This design was run with a modified .lib file in place of the original IHP SG13G2 PDK's. Gate delays, capacitances and power were changed (see the excerpt below), so these are not the results of the original IHP SG13G2. The PDK's .lef, .gds and wire RC files are unchanged.

[src/rtl/serial_shift_unit_pkg.sv]
// rtl/serial_shift_unit_pkg.sv - shared constants and types for the serial shift unit
//
// Purpose: operation encodings, FSM state type, default widths and the
// op-validity helper shared by the interface, top and step shifter.
package shift_unit_pkg;

  localparam int DEF_WIDTH   = 32;
  localparam int DEF_SHAMT_W = 5;

  localparam logic [2:0] OP_SLL = 3'b000;
  localparam logic [2:0] OP_SRL = 3'b001;
  localparam logic [2:0] OP_SRA = 3'b010;
  localparam logic [2:0] OP_ROR = 3'b011;
  localparam logic [2:0] OP_ROL = 3'b100;
  // Codes 101..111 are NOPs; 111 is the value held in the op latch after reset.
  localparam logic [2:0] OP_NOP = 3'b111;

  typedef enum logic [1:0] {
    ST_IDLE  = 2'd0,
    ST_SHIFT = 2'd1,
    ST_DONE  = 2'd2
  } state_e;

  function automatic logic op_is_valid(input logic [2:0] op);
    return (op <= OP_ROL);
  endfunction

endpackage

[src/rtl/serial_shift_unit_if.sv]
// rtl/serial_shift_unit_if.sv - start/busy/done handshake and data bus of the shift unit
//
// Purpose: bundles the control-FSM request (start, op, shamt, data_in) and the
// unit's status/result (busy, done, data_out).
// Modports:
//   master - control side: drives start/op/shamt/data_in, observes busy/done/data_out
//   slave  - shift unit:   observes the request, drives busy/done/data_out
interface serial_shift_unit_if #(
  parameter int WIDTH   = shift_unit_pkg::DEF_WIDTH,
  parameter int SHAMT_W = shift_unit_pkg::DEF_SHAMT_W
);

  logic               start;
  logic [2:0]         op;
  logic [SHAMT_W-1:0] shamt;
  logic [WIDTH-1:0]   data_in;
  logic               busy;
  logic               done;
  logic [WIDTH-1:0]   data_out;

  modport master (
    output start, op, shamt, data_in,
    input  busy, done, data_out
  );

  modport slave (
    input  start, op, shamt, data_in,
    output busy, done, data_out
  );

endinterface

[src/rtl/serial_shift_unit_step.sv]
// rtl/serial_shift_unit_step.sv - combinational single-bit shift/rotate step
//
// Purpose: computes one 1-bit step of the selected operation.
// Ports:
//   op_i    - operation code (SLL/SRL/SRA/ROR/ROL, others pass through)
//   value_i - current shift-register value
//   value_o - value after one step
module shift_step
  import shift_unit_pkg::*;
#(
  parameter int WIDTH = DEF_WIDTH
) (
  input  logic [2:0]       op_i,
  input  logic [WIDTH-1:0] value_i,
  output logic [WIDTH-1:0] value_o
);

  always_comb begin
    value_o = value_i;
    case (op_i)
      OP_SLL:  value_o = {value_i[WIDTH-2:0], 1'b0};
      OP_SRL:  value_o = {1'b0, value_i[WIDTH-1:1]};
      OP_SRA:  value_o = {value_i[WIDTH-1], value_i[WIDTH-1:1]};
      OP_ROR:  value_o = {value_i[0], value_i[WIDTH-1:1]};
      OP_ROL:  value_o = {value_i[WIDTH-2:0], value_i[WIDTH-1]};
      default: value_o = value_i;
    endcase
  end

endmodule

[src/rtl/serial_shift_unit.sv]
// rtl/serial_shift_unit.sv - multicycle one-bit-per-clock shift datapath
//
// Purpose: shifts/rotates an operand by N bits, one bit per clock, under a
// start/busy/done handshake. The shift register doubles as data_out and holds
// the result until the next accepted start.
// Ports:
//   clk   - system clock, rising edge
//   reset - asynchronous active-low reset
//   bus   - slave side of serial_shift_unit_if (start/op/shamt/data_in in,
//           busy/done/data_out out)
module serial_shift_unit
  import shift_unit_pkg::*;
#(
  parameter int WIDTH   = DEF_WIDTH,
  parameter int SHAMT_W = DEF_SHAMT_W
) (
  input  logic               clk,
  input  logic               reset,
  serial_shift_unit_if.slave bus
);

  state_e             state_q, state_d;
  logic [WIDTH-1:0]   shreg_q, shreg_d;
  logic [SHAMT_W-1:0] count_q, count_d;
  logic [2:0]         op_q,    op_d;
  logic [WIDTH-1:0]   step_value;

  shift_step #(.WIDTH(WIDTH)) u_step (
    .op_i    (op_q),
    .value_i (shreg_q),
    .value_o (step_value)
  );

  always_comb begin
    state_d = state_q;
    shreg_d = shreg_q;
    count_d = count_q;
    op_d    = op_q;
    case (state_q)
      ST_IDLE, ST_DONE: begin
        if (bus.start) begin
          shreg_d = bus.data_in;
          op_d    = bus.op;
          count_d = bus.shamt;
          // Zero shifts and NOP codes skip SHIFT entirely, so data_out is data_in.
          state_d = ((bus.shamt != '0) && op_is_valid(bus.op)) ? ST_SHIFT : ST_DONE;
        end else if (state_q == ST_DONE) begin
          state_d = ST_IDLE;
        end
      end
      ST_SHIFT: begin
        // start is ignored here; the running shift is never disturbed.
        shreg_d = step_value;
        count_d = count_q - 1'b1;
        if (count_q == SHAMT_W'(1)) begin
          state_d = ST_DONE;
        end
      end
      default: state_d = ST_IDLE;
    endcase
  end

  always_ff @(posedge clk or negedge reset) begin
    if (!reset) begin
      state_q <= ST_IDLE;
      shreg_q <= '0;
      count_q <= '0;
      op_q    <= OP_NOP;
    end else begin
      state_q <= state_d;
      shreg_q <= shreg_d;
      count_q <= count_d;
      op_q    <= op_d;
    end
  end

  assign bus.busy     = (state_q == ST_SHIFT);
  assign bus.done     = (state_q == ST_DONE);
  assign bus.data_out = shreg_q;

endmodule

[src/flat_wrapper.sv]
// flat-port wrapper written by rule: the top's interface ports become plain ports
module serial_shift_unit_flat import shift_unit_pkg::*;
#(
  parameter int WIDTH   = DEF_WIDTH,
  parameter int SHAMT_W = DEF_SHAMT_W
)
  (clk, reset, bus_start, bus_op, bus_shamt, bus_data_in, bus_busy, bus_done, bus_data_out);
  serial_shift_unit_if #(.WIDTH(WIDTH), .SHAMT_W(SHAMT_W)) bus_i ();
  input  logic clk;
  input  logic reset;
  input wire logic [$bits(bus_i.start)-1:0] bus_start;
  input wire logic [$bits(bus_i.op)-1:0] bus_op;
  input wire logic [$bits(bus_i.shamt)-1:0] bus_shamt;
  input wire logic [$bits(bus_i.data_in)-1:0] bus_data_in;
  output wire logic [$bits(bus_i.busy)-1:0] bus_busy;
  output wire logic [$bits(bus_i.done)-1:0] bus_done;
  output wire logic [$bits(bus_i.data_out)-1:0] bus_data_out;
  assign bus_i.start = bus_start;
  assign bus_i.op = bus_op;
  assign bus_i.shamt = bus_shamt;
  assign bus_i.data_in = bus_data_in;
  assign bus_busy = bus_i.busy;
  assign bus_done = bus_i.done;
  assign bus_data_out = bus_i.data_out;
  serial_shift_unit #(.WIDTH(WIDTH), .SHAMT_W(SHAMT_W)) u_core (.clk(clk), .reset(reset), .bus(bus_i));
endmodule
[config.mk]
export PLATFORM = ihp-sg13g2
export DESIGN_NAME = serial_shift_unit_flat
export DESIGN_NICKNAME = d
export VERILOG_FILES = /design/src/rtl/serial_shift_unit_pkg.sv /design/src/rtl/serial_shift_unit_if.sv /design/src/rtl/serial_shift_unit_step.sv /design/src/rtl/serial_shift_unit.sv /design/src/flat_wrapper.sv
export SDC_FILE = /design/constraint.sdc
export NUM_CORES = 1
export LEC_CHECK = 0
export BUFFER_PORTS_ARGS = -buffer_cell sg13g2_buf_2
export CAP_MARGIN = 20
export CORE_ASPECT_RATIO = 0.75
export CORE_MARGIN = 25
export CORE_UTILIZATION = 60
export DETAILED_ROUTE_END_ITERATION = 6
export HOLD_SLACK_MARGIN = 0.06
export LIB_FILES = /design/modified/sg13g2_stdcell_typ_1p20V_25C.lib
export PLACE_DENSITY = 0.89
export SETUP_SLACK_MARGIN = 0.4
export SLEW_MARGIN = 20
export SYNTH_ARGS = -nofsm -noshare
export SYNTH_HDL_FRONTEND = slang
export SYNTH_HIERARCHICAL = 1
export SYNTH_SLANG_ARGS = --single-unit
[constraint.sdc]
create_clock -name clk -period 1.4 [get_ports clk]
set_input_delay 0 -clock clk [delete_from_list [all_inputs] [get_ports clk]]
set_output_delay 0 -clock clk [all_outputs]
set_load 0.05 [all_outputs]
[ihp-sg13g2_excerpts/config.mk]
# From ihp-sg13g2/config.mk (excerpt)
# A value set with ?= is a default, which the design's own settings replace.
export DONT_USE_CELLS += \
sg13g2_lgcp_1 \
sg13g2_sighold \
sg13g2_slgcp_1 \
sg13g2_dfrbp_2
export MIN_ROUTING_LAYER    ?= Metal2
export MAX_ROUTING_LAYER    ?= Metal5
[ihp-sg13g2_excerpts/tech.lef]
# From ihp-sg13g2/lef/sg13g2_tech.lef (excerpt)
LAYER Metal1
  TYPE ROUTING ;
  DIRECTION HORIZONTAL ;
  PITCH 0.42 ;
  WIDTH 0.16 ;
END Metal1
LAYER Metal2
  TYPE ROUTING ;
  DIRECTION VERTICAL ;
  PITCH 0.48 ;
  WIDTH 0.20 ;
END Metal2
LAYER Metal3
  TYPE ROUTING ;
  DIRECTION HORIZONTAL ;
  PITCH 0.42 ;
  WIDTH 0.20 ;
END Metal3
LAYER Metal4
  TYPE ROUTING ;
  DIRECTION VERTICAL ;
  PITCH 0.48 ;
  WIDTH 0.20 ;
END Metal4
LAYER Metal5
  TYPE ROUTING ;
  DIRECTION HORIZONTAL ;
  PITCH 0.42 ;
  WIDTH 0.20 ;
END Metal5
# From ihp-sg13g2/lef/sg13g2_stdcell.lef (excerpt)
SITE CoreSite
  CLASS CORE ;
  SIZE 0.48 BY 3.78 ;
END CoreSite
[ihp-sg13g2_excerpts/setRC.tcl]
# From ihp-sg13g2/setRC.tcl (excerpt)
# kohm/um and pF/um, for estimates until the routed wires are extracted.
set_layer_rc -layer Metal2 -resistance 2.53519E-03 -capacitance 1.69121E-04
set_layer_rc -layer Metal3 -resistance 1.54329E-03 -capacitance 1.82832E-04
set_layer_rc -layer Metal4 -resistance 6.31424E-04 -capacitance 1.66454E-04
set_layer_rc -layer Metal5 -resistance 6.84051E-04 -capacitance 8.57431E-05
set_wire_rc -signal -resistance 2.07259E-03 -capacitance 1.73072E-04
set_wire_rc -clock -resistance 2.48603E-03 -capacitance 1.44812E-04
[ihp-sg13g2_excerpts/modified/cells.lib]
/* Modified .lib (not the original IHP SG13G2 values) */
/* An excerpt, not the whole library; the values are the modified ones that the flow read. It holds,
   for a selection of cell families, the type with the most total area after synthesis of run 1.
   Some cells of the worst setup path after synthesis of run 1 are included. Delay tables are given
   for some arcs of that path, cut to the rows and columns near its slews and loads. Where several
   tables fit an arc's edges, the slowest sets its delay; tables that set no delay on this path are
   left out. The other tables are samples, cut to their first index points. Everything else is left
   out. */
/* /design/modified/sg13g2_stdcell_typ_1p20V_25C.lib (modified) */
library (sg13g2_stdcell_typ_1p20V_25C) {
  delay_model : table_lookup;
  capacitive_load_unit (1,pf);
  leakage_power_unit : "1pW";
  time_unit : "1ns";
  voltage_unit : "1V";
  input_threshold_pct_fall : 50;
  input_threshold_pct_rise : 50;
  nom_voltage : 1.2;
  output_threshold_pct_fall : 50;
  output_threshold_pct_rise : 50;
  slew_lower_threshold_pct_fall : 20;
  slew_lower_threshold_pct_rise : 20;
  slew_upper_threshold_pct_fall : 80;
  slew_upper_threshold_pct_rise : 80;
  power_lut_template (POWER_7x7ds1) {
    variable_1 : input_transition_time;
    variable_2 : total_output_net_capacitance;
  }
  lu_table_template (TIMING_DELAY_7x7ds1) {
    variable_1 : input_net_transition;
    variable_2 : total_output_net_capacitance;
  }
  power_lut_template (passive_POWER_7x1ds1) {
    variable_1 : input_transition_time;
  }
  cell (sg13g2_a21oi_1) {
    area : 9.072;
    cell_leakage_power : 204.914;
    pin (Y) {
      direction : "output";
      function : "!((A1*A2)+B1)";
      timing () {
        related_pin : "B1";
        timing_sense : negative_unate;
        timing_type : combinational;
        when : "(A1 * !A2)";
        cell_rise (TIMING_DELAY_7x7ds1) {
          index_1 ("0.0186, 0.0966");
          index_2 ("0.001, 0.0234, 0.039");
          values ( \
            "0.0331888, 0.133412, 0.201345", \
            "0.0536057, 0.159839, 0.227959" \
          );
        }
      }
    }
    pin (A1) {
      direction : "input";
      capacitance : 0.00213988;
    }
    pin (A2) {
      direction : "input";
      capacitance : 0.00216514;
    }
    pin (B1) {
      direction : "input";
      capacitance : 0.00204359;
    }
  }
  cell (sg13g2_and2_1) {
    area : 9.072;
    cell_leakage_power : 159.628;
    pin (X) {
      direction : "output";
      function : "(A*B)";
      timing () {
        related_pin : "A";
        timing_sense : positive_unate;
        timing_type : combinational;
        cell_rise (TIMING_DELAY_7x7ds1) {
          index_1 ("0.0186, 0.0966, 0.174");
          index_2 ("0.001, 0.0234, 0.039");
          values ( \
            "0.0397785, 0.0810492, 0.107271", \
            "0.0590923, 0.100947, 0.127123", \
            "0.0717666, 0.114117, 0.140429" \
          );
        }
      }
    }
    pin (A) {
      direction : "input";
      capacitance : 0.00193235;
    }
    pin (B) {
      direction : "input";
      capacitance : 0.00192745;
    }
  }
  cell (sg13g2_buf_8) {
    area : 23.5872;
    cell_leakage_power : 990.547;
    pin (X) {
      direction : "output";
      function : "A";
      timing () {
        related_pin : "A";
        timing_sense : positive_unate;
        timing_type : combinational;
        cell_rise (TIMING_DELAY_7x7ds1) {
          index_1 ("0.0186, 0.0966, 0.174");
          index_2 ("0.001, 0.1872");
          values ( \
            "0.0379919, 0.0875235", \
            "0.0637014, 0.114033", \
            "0.0804277, 0.132094" \
          );
        }
      }
    }
    pin (A) {
      direction : "input";
      capacitance : 0.00856578;
    }
  }
  cell (sg13g2_dfrbpq_1) {
    area : 48.9888;
    cell_leakage_power : 561.568;
    pin (Q) {
      direction : "output";
      function : "IQ";
      timing () {
        related_pin : "CLK";
        timing_sense : non_unate;
        timing_type : rising_edge;
        cell_rise (TIMING_DELAY_7x7ds1) {
          index_1 ("0.0186, 0.0966");
          index_2 ("0.0234, 0.039, 0.0648");
          values ( \
            "0.241496, 0.28871, 0.367049", \
            "0.283075, 0.330416, 0.408364" \
          );
        }
      }
    }
    pin (CLK) {
      direction : "input";
      capacitance : 0.00243732;
      internal_power () {
        rise_power (passive_POWER_7x1ds1) {
          index_1 ("0.0186, 0.0966");
          values ( \
            "0.00994212, 0.00959445" \
          );
        }
      }
    }
    pin (D) {
      direction : "input";
      capacitance : 0.00124927;
    }
    pin (RESET_B) {
      direction : "input";
      capacitance : 0.00447626;
    }
    ff (IQ,IQN) {
      clear : "RESET_B'";
      clocked_on : "CLK";
      next_state : "D";
    }
  }
  cell (sg13g2_inv_1) {
    area : 5.4432;
    cell_leakage_power : 81.2741;
    pin (Y) {
      direction : "output";
      function : "!(A)";
      timing () {
        related_pin : "A";
        timing_sense : negative_unate;
        timing_type : combinational;
        cell_rise (TIMING_DELAY_7x7ds1) {
          index_1 ("0.0186, 0.0966");
          index_2 ("0.001, 0.0234, 0.039");
          values ( \
            "0.0123388, 0.0509381, 0.0768822", \
            "0.0239, 0.0764274, 0.103405" \
          );
        }
      }
    }
    pin (A) {
      direction : "input";
      capacitance : 0.00255203;
    }
  }
  cell (sg13g2_mux2_1) {
    area : 18.144;
    cell_leakage_power : 216.778;
    pin (X) {
      direction : "output";
      function : "(!S*A0)+(S*A1)";
      timing () {
        related_pin : "A0";
        timing_sense : positive_unate;
        timing_type : combinational;
        cell_rise (TIMING_DELAY_7x7ds1) {
          index_1 ("0.174, 0.3294");
          index_2 ("0.001, 0.0234");
          values ( \
            "0.12422, 0.188572", \
            "0.15546, 0.221096" \
          );
        }
      }
    }
    pin (A0) {
      direction : "input";
      capacitance : 0.00278055;
    }
    pin (A1) {
      direction : "input";
      capacitance : 0.00288461;
    }
    pin (S) {
      direction : "input";
      capacitance : 0.00505031;
    }
  }
  cell (sg13g2_nand2_1) {
    area : 7.2576;
    cell_leakage_power : 133.243;
    pin (Y) {
      direction : "output";
      function : "!(A*B)";
      timing () {
        related_pin : "A";
        timing_sense : negative_unate;
        timing_type : combinational;
        cell_fall (TIMING_DELAY_7x7ds1) {
          index_1 ("0.0186, 0.0966, 0.174");
          index_2 ("0.001, 0.0234");
          values ( \
            "0.0180896, 0.0744852", \
            "0.0317587, 0.0993594", \
            "0.0394636, 0.120719" \
          );
        }
      }
      internal_power () {
        related_pin : "B";
        rise_power (POWER_7x7ds1) {
          index_1 ("0.0186, 0.0966, 0.174");
          index_2 ("0.001, 0.0234");
          values ( \
            "0.00128516, 0.00138236", \
            "0.00118465, 0.00129268", \
            "0.0012613, 0.00125205" \
          );
        }
      }
    }
    pin (A) {
      direction : "input";
      capacitance : 0.00277049;
    }
    pin (B) {
      direction : "input";
      capacitance : 0.002859;
    }
  }
  cell (sg13g2_nor2_1) {
    area : 7.2576;
    pin (Y) {
      direction : "output";
      function : "!(A+B)";
      timing () {
        related_pin : "B";
        timing_sense : negative_unate;
        timing_type : combinational;
        cell_fall (TIMING_DELAY_7x7ds1) {
          index_1 ("0.0186, 0.0966, 0.174");
          index_2 ("0.001, 0.0234, 0.039");
          values ( \
            "0.0133826, 0.0449818, 0.0660087", \
            "0.0263499, 0.0730664, 0.0958865", \
            "0.0332716, 0.0940358, 0.120895" \
          );
        }
      }
    }
    pin (A) {
      direction : "input";
      capacitance : 0.00285824;
    }
    pin (B) {
      direction : "input";
      capacitance : 0.00274392;
    }
  }
  cell (sg13g2_nor2b_2) {
    area : 12.7008;
    cell_leakage_power : 260.647;
    pin (Y) {
      direction : "output";
      function : "!(A+!B_N)";
    }
    pin (A) {
      direction : "input";
      capacitance : 0.00533135;
    }
    pin (B_N) {
      direction : "input";
      capacitance : 0.00251964;
    }
  }
  cell (sg13g2_o21ai_1) {
    area : 9.072;
    cell_leakage_power : 197.558;
    pin (Y) {
      direction : "output";
      function : "!((A1+A2)*B1)";
      timing () {
        related_pin : "B1";
        timing_sense : negative_unate;
        timing_type : combinational;
        when : "(!A1 * A2)";
        cell_rise (TIMING_DELAY_7x7ds1) {
          index_1 ("0.0186, 0.0966");
          index_2 ("0.001, 0.0234, 0.039");
          values ( \
            "0.0241144, 0.095554, 0.143659", \
            "0.0459926, 0.135476, 0.184627" \
          );
        }
      }
      internal_power () {
        related_pin : "B1";
        rise_power (POWER_7x7ds1) {
          index_1 ("0.0186, 0.0966");
          index_2 ("0.001, 0.0234, 0.039");
          values ( \
            "0.00119104, 0.00155222, 0.00154686", \
            "0.00108318, 0.00138622, 0.00141363" \
          );
        }
      }
    }
    pin (A1) {
      direction : "input";
      capacitance : 0.00259609;
    }
    pin (A2) {
      direction : "input";
      capacitance : 0.00257226;
    }
    pin (B1) {
      direction : "input";
      capacitance : 0.00247142;
    }
  }
  cell (sg13g2_or4_1) {
    area : 14.5152;
    cell_leakage_power : 178.717;
    pin (X) {
      direction : "output";
      function : "(A+B+C+D)";
      timing () {
        related_pin : "A";
        timing_sense : positive_unate;
        timing_type : combinational;
        cell_rise (TIMING_DELAY_7x7ds1) {
          index_1 ("0.0186, 0.0966, 0.174");
          index_2 ("0.001, 0.0234");
          values ( \
            "0.0398545, 0.0809427", \
            "0.0652717, 0.10627", \
            "0.0828354, 0.124562" \
          );
        }
      }
    }
    pin (A) {
      direction : "input";
      capacitance : 0.00235494;
    }
    pin (B) {
      direction : "input";
      capacitance : 0.00227241;
    }
    pin (C) {
      direction : "input";
      capacitance : 0.00224259;
    }
    pin (D) {
      direction : "input";
      capacitance : 0.00216788;
    }
  }
}
# results with the modified .lib
# --- After elaboration in Yosys (flattened, before gate mapping) ---
# Cells that the tools add are included.
word_totals:
  inputBits: 43
  ff_bits: 42
op_classes:
  addsub: 1
  n_lt_le_gt_ge: 1
  n_reduce_logical: 11
  n_mux: 10
  n_eq_ne: 13
ops:
  columns: ["cell", "count"]
  rows:
  - ["32-bit case mux with 5 select lines", 1]
  - ["32-bit case mux with 2 select lines", 1]
  - ["32-bit 2-to-1 mux", 1]
  - ["5-bit case mux with 2 select lines", 1]
  - ["2-bit 2-to-1 mux", 4]
  - ["3-bit by 2-bit == test with 1-bit output, second input constant", 2]
  - ["6-bit by 1-bit != test with 1-bit output, second input constant", 1]
  - ["2-bit AND reduction", 3]
  - ["5-bit by 1-bit == test with 1-bit output, second input constant", 1]
  - ["5-bit 2-to-1 mux", 1]
  - ["5-bit by 1-bit != test with 1-bit output, second input constant", 1]
  - ["5-bit nonzero test", 1]
  - ["5-bit by 1-bit subtractor with 5-bit output, second input constant", 1]
  - ["2-bit != test, second input constant", 2]
  - ["2-bit case mux with 2 select lines", 1]
  - ["4-bit AND reduction", 1]
  - ["3-bit by 1-bit == test with 1-bit output, second input constant", 1]
  - ["3-bit == test, second input constant", 1]
  - ["3-bit less-or-equal comparator, second input constant", 1]
  - ["3-bit logical NOT", 1]
  - ["3-bit != test, second input constant", 1]
  - ["3-bit AND reduction", 1]
  - ["2-bit by 1-bit == test with 1-bit output, second input constant", 1]
  - ["2-bit == test, second input constant", 1]
  - ["5 further kinds", 5]

# --- Depth between registers and ports, before layout ---
# Gate-level depths: netlist of run 1.
depth:
  depth_word: 5
  mapped_depth: 8

# --- By module ---
# The synthesis of run 1 kept the hierarchy.
by_module_without_submodules:
  columns: ["mod", "area_per_inst_um2", "cells_per_inst", "instances"]
  rows:
  - ["serial_shift_unit", 3750.3, 232, 1]
  - ["shift_step", 1736.3, 144, 1]

# --- Worst setup path before layout of run 1 ---
# No wires, ideal clock.
synth_path:
  path_type: "register -> register"
  start: "register u_core.shreg_q[30], in the netlist u_core/bus.data_out[30]"
  end: "register u_core.shreg_q[31], in the netlist u_core/bus.data_out[31]"
  n_path_buf: 0
  t_arrival_ps: 608
  synth_period_minus_slack_ps: 746
  path_stages_with_launch: 6
  path_slack_ps: 654
  cell_sequence: "dfrbpq_1 mux2_1 nor2_1 a21oi_1 nand2_1 o21ai_1"
synth_via:
  elab_chain_cells: 2
synth_lines:
  columns: ["item", "line", "source"]
  rows:
  - ["from (decl)", "serial_shift_unit.sv:23", "logic [WIDTH-1:0] shreg_q, shreg_d;"]
  - ["from (signal assigned)", "serial_shift_unit.sv:71", "shreg_q <= shreg_d;"]
  - ["32-bit case mux with 5 select lines", "serial_shift_unit_step.sv:20", "case (op_i)"]
  - ["net u_core.step_value[31]", "serial_shift_unit.sv:26", "logic [WIDTH-1:0] step_value;"]
  - ["32-bit case mux with 2 select lines", "serial_shift_unit.sv:39", "case (state_q)"]
# The timed path passes the listed nets, and every way through them passes these cells.
# A chain may end at the register's enable or synchronous reset.

# --- Final worst setup path of run 1 ---
layout_path:
  start: "register u_core.op_q[2]"
  end: "register u_core.shreg_q[21], in the netlist u_core/bus.data_out[21]"
layout_via:
  elab_chain_cells: 3
  elab_cells_between_ends: 9
  cone_classes: "eq/ne: 5; mux: 2; reduce/logical: 2"
layout_lines:
  columns: ["item", "line", "source"]
  rows:
  - ["from (decl)", "serial_shift_unit.sv:25", "logic [2:0] op_q, op_d;"]
  - ["from (signal assigned)", "serial_shift_unit.sv:73", "op_q <= op_d;"]
  - ["3-bit == test, or another cell as far along", "serial_shift_unit_step.sv:20", null]
  - ["32-bit case mux with 5 select lines *", "serial_shift_unit_step.sv:20", null]
  - ["net u_core.step_value[21]", "serial_shift_unit.sv:26", null]
  - ["32-bit case mux with 2 select lines *", "serial_shift_unit.sv:39", null]
# Mark *: on every way through the listed nets, which the timed path passes. The rest lies on a longest branch.

# --- Cells and area after synthesis of run 1, for the excerpt's cell types ---
synth_cells_by_type:
  columns: ["cell_type", "count", "total_area_um2"]
  rows:
  - ["dfrbpq_1", 42, 2057.5]
  - ["o21ai_1", 73, 662.3]
  - ["nand2_1", 70, 508.0]
  - ["a21oi_1", 43, 390.1]
  - ["and2_1", 32, 290.3]
  - ["buf_8", 12, 283.0]
  - ["nor2b_2", 18, 228.6]
  - ["nor2_1", 5, 36.3]
  - ["inv_1", 6, 32.7]
  - ["mux2_1", 1, 18.1]
  - ["or4_1", 1, 14.5]
  - ["types not in the excerpt (14)", 73, 965.1]
  - ["all cells", 376, 5486.6]

# --- Cell delays on the worst setup path before layout of run 1 ---
# No wires, ideal clock.
synth_launch:
  path_type: "register -> register"
  launch_clk_at_ns: 0.0000
synth_path_arcs:
  columns: ["cell_type", "pins", "edges", "in_slew_ns", "load_cap_pF", "cell_delay_ns"]
  rows:
  - ["dfrbpq_1", "CLK -> Q", "rise -> rise", 0.0000, 0.0619, 0.3483]
  - ["mux2_1", "A0 -> X", "rise -> rise", 0.2805, 0.0028, 0.1509]
  - ["nor2_1", "B -> Y", "rise -> fall", 0.0397, 0.0020, 0.0185]
  - ["a21oi_1", "B1 -> Y", "fall -> rise", 0.0121, 0.0028, 0.0396]
  - ["nand2_1", "A -> Y", "rise -> fall", 0.0406, 0.0024, 0.0257]
  - ["o21ai_1", "B1 -> Y", "fall -> rise", 0.0205, 0.0012, 0.0254]
synth_capture:
  t_arrival_ns: 0.6084
  required_time_ns: 1.2628
  path_slack_ns: 0.6544

# results with the modified .lib
==> summary.md, run 1 <==
| Metric | Value |
|---|---|
| Status | completed |
| Metal2 Wirelength | 6703 um |
| CTS root buf | buf_4 |
| Total number of vias | 3152 |
| Row count | 21 |
| Die Height | 132.8 um |
| Crit Path Class | flop to flop |
| WHS Endpoint | u_core/state_q[0] |
| HP Class | input pin to flop |
| Routed length on Metal4 | 494 um |
| Input/output buffers | 76 |
| Final hold vios | 0 |
| Worst r2r path cells | 7 |
| Setup violators final | 0 |
| Sum Neg Setup Slack | 0 ns |
| TritonCTS clock tree | done |
| Metal3 wire len | 5099 um |
| N_diodes | 0 |
| Worst Path Arrival | 0.91 ns |
| Max-slew violations | 0 |
| Area grow syn2layout | 23.31% |
| FF-to-FF End | u_core/bus.data_out[21] |
| Critical Path, Cell by Cell | inv_1, buf_1, buf_1, a21oi_2, o21ai_1, nand2_1, o21ai_1 |
| Slowest-stage cell, CP | dfrbpq_1 |
| Yosys warns | 5 |
| Drt drc | 0 |
| Syn_nets | 419 |
| Gr usage total | 0.07900 |
| Leak | 230.7 nW |
| Core footprint | 8725 sq um |
| Starting Density | 0.6288 |
| Die area | 21310 sq um |
| Initial antenna violation count | 0 |
| Fraction of layout cells with a size suffix above 1 | 0.2576 |
| Commonest non-fill, non-tap cell in the layout | buf_2 |
| Ys flop type | dfrbpq_1 |
| Gr ovfl total | 0 |
| Routed wire length | 12300 um |
| Synth unique cells | 25 |
| Post-synthesis sequential area ratio | 0.3750 |
| Critical path endpoint category | flop |
| Post-layout min period | 0.9040 ns |
| CTS buffer count | 9 |
| R2r startpoint | u_core/op_q[2] |
| Type of origin of the critical path | flop |
| Worst hold stages | 3 |
| R2R setup slack | 0.50 ns |
| Max Cap Violations | 0 |
| Smallest hold slack | 0.07111 ns |
| H-tree level count | 3 |
| Commonest cells after routing, fill and taps aside | buf_2, o21ai_1, nand2_1 |
| RePlAce Congestion | 0.5306 |
| DRT Pass-1 Iters | 4 |
| Layout fillers | 380 |
| Routed WL per cell | 23.47 um |
| DRT antenna net count | 0 |
| Post-DR vias/cell | 6.015 |
| Clock slew at reported path FFs | 0.03 ns |
| Largest net degree at the start of global routing | 9 |
| Synthesis-stage register bit count | 42 |
| Cell count after synthesis | 376 |
| Iter 0 DRT Violations | 244 |
| Worst-Skew Late Latency | 0.15 ns |
| DPL Wire Length | 9009 um |
| Max frequency | 1.106 GHz |
| Worst-margin pin slew | 0.1436 ns |
| Cell Area, Synth | 5487 sq um |
| Max-fanout violation count | 0 |
| Worst clock skew | 0.005817 ns |
| Die width | 160.4 um |
| Slew headroom | 0.9427 |
| Ports | 77 |
| Fin crit share | 0.6457 |
| RSZ-0062 raised after global routing | false |
| First-pass GRT wire length | 19430 um |
| Syn_area_per_cell | 14.59 sq um |
| VDD IR-drop max | 8.797 mV |
| Setup bufs post-CTS | 0 |
| CP Launch Point | u_core/op_q[2] |
| Pwr Density | 834.5 nW/um^2 |
| HP Start | bus_start |
| CP required | 1.41 ns |
| Largest stage delay, worst path | 0.19 ns |
| Clock net sink count | 42 |
| Final worst slack | 0.4960 ns |
| Top delay family on crit path | buffers and inverters |
| Buf+Inv Stages, Crit Path | 3 |
| N_taps | 0 |
| Final #Nets | 563 |
| DP Worst Slack | 0.5145 ns |
| Clk buf depth | 2 |
| Number of global-route vias before repair | 2957 |
| CP Max Fanout | 8 |
[per-layer routing]
| layer | vias up | GRT usage | share of wire |
|---|---|---|---|
| Metal1 | 1601 | - | - |
| Metal2 | 1447 | 0.2145 | 0.55 |
| Metal3 | 104 | 0.1137 | 0.41 |
| Metal4 | 0 | 0 | 0.040 |
| Metal5 | - | 0 | 0 |
[area by class of cell]
class / count / area (sq um) / area share
Multi-Input combinational cell: 298 / 2814 / 0.4159
Sequential cell: 42 / 2058 / 0.3041
Timing Repair Buffer: 162 / 1691 / 0.2499
Clock buffer: 9 / 130.6 / 0.01931
Inverter: 7 / 39.92 / 0.005900
Clock inverter: 6 / 32.66 / 0.004827
[state kept, by name (all words and copies together) (netlist names)]
signal	cells
u_core/count_q	5
u_core/op_q	3
u_core/state_q	2
u_core/bus.data_out	32
[cell usage after synthesis, types with 3 or more instances]
| master | instances | area share |
|---|---|---|
| a21oi_2 | 25 | 0.066 |
| nor2b_1 | 17 | 0.028 |
| dfrbpq_1 | 42 | 0.38 |
| buf_1 | 4 | 0.0053 |
| buf_8 | 12 | 0.052 |
| a22oi_1 | 3 | 0.0059 |
| a21oi_1 | 43 | 0.071 |
| o21ai_1 | 73 | 0.12 |
| buf_16 | 4 | 0.033 |
| and2_1 | 32 | 0.053 |
| nor2b_2 | 18 | 0.042 |
| inv_1 | 6 | 0.0060 |
| buf_2 | 9 | 0.015 |
| nor2_1 | 5 | 0.0066 |
| nand2_1 | 70 | 0.093 |
[repair_timing]
| item | 4_1_cts | 5_1_grt |
|---|---|---|
| hold buffers | 41 | 0 |
| gates resized for setup | 0 | 2 |
| setup endpoints to repair | 0 | 6 |
| hold endpoints to repair | 43 | 0 |
[how the worst max path moves through the flow]
stage / end / depth (start not counted)
floorplan: u_core/bus.data_out[31] / 5
global placement: u_core/bus.data_out[15] / 7
detailed placement: u_core/bus.data_out[11] / 7
CTS: bus_busy / 6
global route: bus_busy / 6
finish: u_core/bus.data_out[21] / 7
[tightest hold or removal path, stage by stage]
cell,delay [ns]
buf_2,0.04
nand2b_1,0.07
o21ai_1,0.07
[where the power goes]
| group | switching [mW] | internal (mW) |
|---|---|---|
| Clock | 0.264 | 0.164 |
| Sequential | 0.358 | 2.13 |
| Combinational | 1.86 | 0.876 |
| Total | 2.48 | 3.17 |
[per-stage QoR]
stage	utilization	power (mW)	cells	cell area [sq um]
after global routing	0.7754	6.062	524	6766
final	0.7754	5.646	524	6766
after CTS	0.7750	5.606	524	6762
after global placement	0.6796	5.003	468	5929
after floorplan	-	4.676	376	5487
after detailed placement	0.6796	5.112	468	5929
[logic make-up (layout without fill, tap and decap cells)]
kind of cell / Yosys count / in the layout / share of synthesized area
compound gates: 146 / 146 / 0.2692
buf+inv: 36 / 184 / 0.1121
mux: 1 / 1 / 0.003307
simple gates: 151 / 151 / 0.2404
flops: 42 / 42 / 0.3750
No activity file was read; power rests on OpenSTA's default activity.
==> inputs of run 2 (changes only) <==
CORE_UTILIZATION = 50   (was 60)
PLACE_DENSITY = 0.79   (was 0.89)
clock period = 0.8 ns   (was 1.4 ns; I/O delays follow)
# results with the modified .lib
==> summary.md, run 2 (synthesis results as in run 1) <==
| Metric | Value |
|---|---|
| Pwr Density | 1486 nW/um^2 (+78%) |
| Gr usage total | 0.08246 (+0.003465) |
| TritonCTS clock tree | done |
| Ports | 77 (unchanged) |
| Final instance area | 8892 sq um (+31%) |
| Post-layout min period | 0.7839 ns (-0.1201 ns) |
| Tot Pwr | 13.21 mW (+130%) |
| Commonest non-fill, non-tap cell in the layout | o21ai_1 |
| CP Max Fanout | 8 (unchanged) |
| Commonest cells after routing, fill and taps aside | o21ai_1, buf_2, nand2_1 |
| Final #Nets | 643 (+14%) |
| Row count | 23 (+9.5%) |
| CTS buffer count | 9 (unchanged) |
| Routed wire length | 16560 um (+35%) |
| N_diodes | 0 (unchanged) |
| Critical path endpoint category | flop |
| Die width | 171.0 um (+6.6%) |
| Worst Path Arrival | 0.79 ns (-0.12 ns) |
| H-tree level count | 3 (unchanged) |
| Die Height | 140.7 um (+6.0%) |
| Max Cap Violations | 0 (unchanged) |
| HP Class | input pin to flop |
| CTS root buf | buf_4 |
| Max frequency | 1.276 GHz (+15%) |
| First-pass GRT wire length | 22460 um (+16%) |
| Final hold vios | 0 (unchanged) |
| Layout fillers | 338 (-11%) |
| Max reg flops | 32 (unchanged) |
| Fin crit share | 0.9798 (+0.3341) |
| Crit Path Class | flop to flop |
| CP required | 0.80 ns (-0.61 ns) |
| Max-slew violations | 0 (unchanged) |
| Slew headroom | 0.9341 (-0.008604) |
| Setup violators final | 0 (unchanged) |
| Core footprint | 10470 sq um (+20%) |
| Input/output buffers | 76 (unchanged) |
| Die area | 24060 sq um (+13%) |
| Worst-margin pin slew | 0.1652 ns (+0.02157 ns) |
| Largest net degree at the start of global routing | 9 (unchanged) |
| Worst clock skew | 0.007355 ns (+0.001539 ns) |
| Initial antenna violation count | 0 (unchanged) |
| Routed WL per cell | 27.36 um (+17%) |
| Worst-Skew Late Latency | 0.15 ns (about the same) |
| Clock net sink count | 42 (unchanged) |
| Final worst slack | 0.01615 ns (-0.4799 ns) |
| Status | completed |
| RePlAce Congestion | 0.5164 (-2.7%) |
| Smallest hold slack | 0.04090 ns (-0.03021 ns) |
| Clock slew at reported path FFs | 0.03 ns (about the same) |
| Leak | 293.9 nW (+27%) |
| Clk buf depth | 2 (unchanged) |
| Starting Density | 0.5238 (-0.1050) |
| DPL Wire Length | 9345 um (+3.7%) |
| Max-fanout violation count | 0 (unchanged) |
| DRT Pass-1 Iters | 4 (unchanged) |
| Number of global-route vias before repair | 3300 (+12%) |
| Dpl cell area | 6325 sq um (+6.7%) |
| Post-DR vias/cell | 6.088 (+1.2%) |
| Total number of vias | 3683 (+17%) |
| Type of origin of the critical path | flop |
| RSZ-0062 raised after global routing | true |
| DP Worst Slack | 0.03164 ns (-0.4828 ns) |
| N_taps | 0 (unchanged) |
| VDD IR-drop max | 18.61 mV (+110%) |
| Gr ovfl total | 0 (unchanged) |
| Drt drc | 0 (unchanged) |
| Fraction of layout cells with a size suffix above 1 | 0.4579 (+0.2002) |
| Area grow syn2layout | 62.07% |
| Iter 0 DRT Violations | 408 (+67%) |
| DRT antenna net count | 0 (unchanged) |
-- run 2: per-layer routing --
layer / global-route usage / up-vias / routed length (um)
Metal3: 0.1184 / 210 / 6360
Metal1: - / 1758 / -
Metal2: 0.2222 / 1709 / 8783
Metal5: 0 / - / 6
Metal4: 0.001130 / 6 / 1405
-- run 2: final timing paths --
path	endpoint	start	cells past startpoint	slack (ns)
hold / removal	u_core/bus.data_out[2]	bus_data_in[2]	4	0.04
min in group asynchronous	u_core/bus.data_out[21]	reset	2	0.13
setup reg to reg	u_core/bus.data_out[28]	u_core/state_q[0]	6	0.02
setup / recovery	u_core/bus.data_out[28]	u_core/state_q[0]	6	0.02
hold reg to reg	u_core/count_q[2]	u_core/count_q[2]	2	0.33
max in group asynchronous	u_core/bus.data_out[23]	reset	2	0.41
-- run 2: what timing repair did --
action | 4_1_cts | 5_1_grt
setup endpoints to repair | 76 | 76
gates resized for setup | 126 | 54
hold buffers | 32 | 4
setup buffers | 37 | 31
endpoints found under the hold margin | 43 | 9
pin swaps | 19 | 25
-- run 2: layout make-up --
cell class / count / area [sq um] / area share
Multi-Input combinational cell: 298 / 2952 / 0.3320
Inverter: 7 / 48.99 / 0.005509
Clock buffer: 10 / 137.9 / 0.01551
Sequential cell: 42 / 2123 / 0.2387
Timing Repair Buffer: 242 / 3598 / 0.4046
Clock inverter: 6 / 32.66 / 0.003673
-- run 2: where the power goes --
part	internal, mW	switching, mW
sequential	3.85	0.632
clock	0.297	0.512
combinational	3.57	4.35
total	7.72	5.50
-- run 2: critical path: stages, from the launching register on --
cell and delay, ns:
dfrbpq_2 0.21, nor2b_2 0.10, buf_1 0.08, buf_8 0.05, and2_1 0.06, a21oi_1 0.02
o21ai_1 0.10
-- run 2: per-stage QoR --
stage,setup TNS [ns],instances,util
floorplan,0,376,-
global placement,0,484,0.6032
detailed placement,0,485,0.6038
CTS,0,570,0.7802
global route,-0.04689,605,0.8490
finish,0,605,0.8490
==> inputs of run 3 (changes only) <==
PLACE_DENSITY = 0.78   (was 0.79)
# results with the modified .lib
==> summary.md, run 3 (synthesis results as in run 1) <==
| Metric | Value |
|---|---|
| Routed WL per cell | 28.88 um (+5.5%) |
| HP Class | input pin to flop |
| Initial antenna violation count | 0 (unchanged) |
| Slew headroom | 0.9405 (+0.006435) |
| Failing checks | hold timing |
| Clk buf depth | 2 (unchanged) |
| Ports | 77 (unchanged) |
| Clock slew at reported path FFs | 0.03 ns (about the same) |
| Number of global-route vias before repair | 3232 (-2.1%) |
| RSZ-0062 raised after global routing | true |
| Top delay family on crit path | flip-flops |
| TritonCTS clock tree | done |
| Critical Path, Cell by Cell | nor2b_2, buf_2, buf_8, buf_16, and2_1, a21oi_1, o21ai_1 |
| Commonest non-fill, non-tap cell in the layout | o21ai_1 |
| N_taps | 0 (unchanged) |
| Buf+Inv Stages, Crit Path | 3 (+1) |
| Critical path endpoint category | flop |
| Die width | 171.0 um (unchanged) |
| Core footprint | 10470 sq um (unchanged) |
| Gr ovfl total | 0 (unchanged) |
| Starting Density | 0.5238 (unchanged) |
| Area grow syn2layout | 61.94% (about the same) |
| Hold buffers post-CTS | 30 (-6.3%) |
| Setup violators final | 0 (unchanged) |
| Input/output buffers | 76 (unchanged) |
| CP required | 0.80 ns (about the same) |
| Max-slew violations | 0 (unchanged) |
| Final #Nets | 632 (-1.7%) |
| Routed wire length | 17150 um (+3.6%) |
| Post-layout min period | 0.7840 ns (+0.0001814 ns) |
| First-pass GRT wire length | 21920 um (-2.4%) |
| Fraction of layout cells with a size suffix above 1 | 0.4731 (+0.01521) |
| H-tree level count | 3 (unchanged) |
| VDD IR-drop max | 19.03 mV (+2.2%) |
| Commonest cells after routing, fill and taps aside | o21ai_1, buf_2, buf_1, nand2_1, buf_8 |
| Pwr Density | 1499 nW/um^2 (+0.88%) |
| Slowest-stage cell, CP | dfrbpq_2 |
| Worst clock skew | 0.007081 ns (-0.0002737 ns) |
| RePlAce Congestion | 0.5224 (+1.2%) |
| Leak | 299.2 nW (+1.8%) |
| Dpl cell area | 6303 sq um (-0.34%) |
| CTS buffer count | 9 (unchanged) |
| CTS root buf | buf_4 |
| DP Worst Slack | 0.02104 ns (-0.01059 ns) |
| CP Max Fanout | 5 (-3) |
| Max reg flops | 32 (unchanged) |
| Max Cap Violations | 0 (unchanged) |
| Iter 0 DRT Violations | 400 (-2.0%) |
| Status | complete, but fails checks |
| Sum Neg Setup Slack | 0 ns (unchanged) |
| Final worst slack | 0.01596 ns (-0.0001814 ns) |
| Type of origin of the critical path | flop |
| N_diodes | 0 (unchanged) |
| Total number of vias | 3741 (+1.6%) |
| Die Height | 140.7 um (unchanged) |
| Final hold vios | 1 (+1) |
| DPL Wire Length | 9767 um (+4.5%) |
| Clock net sink count | 42 (unchanged) |
| Fin crit share | 0.9800 (about the same) |
| Worst-Skew Late Latency | 0.15 ns (about the same) |
| Max frequency | 1.275 GHz (about the same) |
| Smallest hold slack | -0.006616 ns (-0.04752 ns) |
| Row count | 23 (unchanged) |
| Post-DR vias/cell | 6.298 (+3.5%) |
| Largest stage delay, worst path | 0.21 ns (about the same) |
| Crit Path Class | flop to flop |
| Worst Path Arrival | 0.79 ns (about the same) |
| Die area | 24060 sq um (unchanged) |
| Max-fanout violation count | 0 (unchanged) |
| Gr usage total | 0.08040 (-0.002068) |
| Final instance area | 8885 sq um (about the same) |
| DRT Pass-1 Iters | 4 (unchanged) |
| DRT antenna net count | 0 (unchanged) |
| Largest net degree at the start of global routing | 9 (unchanged) |
| Drt drc | 0 (unchanged) |
| Worst-margin pin slew | 0.1491 ns (-0.01614 ns) |
==> run 3: cell count changes in the layout (fill, tap and decap cells not counted), sizes merged <==
| cell | previous run | this run |
|---|---|---|
| dlygate4sd3 | 36 | 30 |
| buf | 216 | 211 |
==> run 3: final cells by class <==
class	count	area, sq um
Multi-Input combinational cell	298	2957
Clock inverter	6	32.66
Inverter	7	52.62
Fill cell	326	1589
Clock buffer	10	137.9
Timing Repair Buffer	231	3576
Sequential cell	42	2128
==> run 3: worst paths after layout <==
path                       slack [ns]               from                      end  cells past startpoint
min in group asynchronous        0.16              reset   u_core/bus.data_out[7]                      2
max in group asynchronous        0.44              reset  u_core/bus.data_out[11]                      2
setup / recovery                 0.02  u_core/state_q[0]  u_core/bus.data_out[30]                      7
hold reg to reg                  0.30     u_core/op_q[0]           u_core/op_q[0]                      2
hold / removal                 -0.007       bus_shamt[2]        u_core/count_q[2]                      3
setup reg to reg                 0.02  u_core/state_q[0]  u_core/bus.data_out[30]                      7
==> run 3: timing repair <==
| item | in CTS | in global routing |
|---|---|---|
| setup endpoints to repair | 76 | 76 |
| pin swaps | 17 | 36 |
| cloned | 0 | 0 |
| setup buffers | 23 | 43 |
| resized for setup | 125 | 76 |
| endpoints found under the hold margin | 41 | 8 |
==> run 3: worst reg2reg max path: cells and delay by family (launching register included) <==
family,cells,stage delay (ns)
DFF,1,0.21
AOI/OAI and AO/OA,2,0.14
buffers and inverters,3,0.16
and+or+nand+nor,2,0.12
==> run 3: power breakdown <==
group / total [mW] / internal [mW] / switching (mW)
combinational: 8.01 / 3.56 / 4.45
sequential: 4.50 / 3.86 / 0.644
clock: 0.806 / 0.297 / 0.509
==> run 3: metrics by stage <==
step / std cells / total power, mW / utilization / hold WS, ns
floorplan: 376 / 8.406 / - / 0.07920
global placement: 482 / 9.397 / 0.6018 / 0.1258
detailed placement: 482 / 9.567 / 0.6018 / 0.1278
CTS: 551 / 11.71 / 0.7618 / -0.01381
global route: 594 / 14.02 / 0.8483 / -0.01182
finish: 594 / 13.32 / 0.8483 / -0.006616
==> run 3: routing by layer <==
metal,GRT usage,vias up,routed length [um],part of all wire
Metal5,0,-,45,0.0026
Metal3,0.1209,252,6688,0.39
Metal4,0.002072,6,1530,0.089
Metal2,0.2087,1736,8888,0.52
Metal1,-,1747,-,-
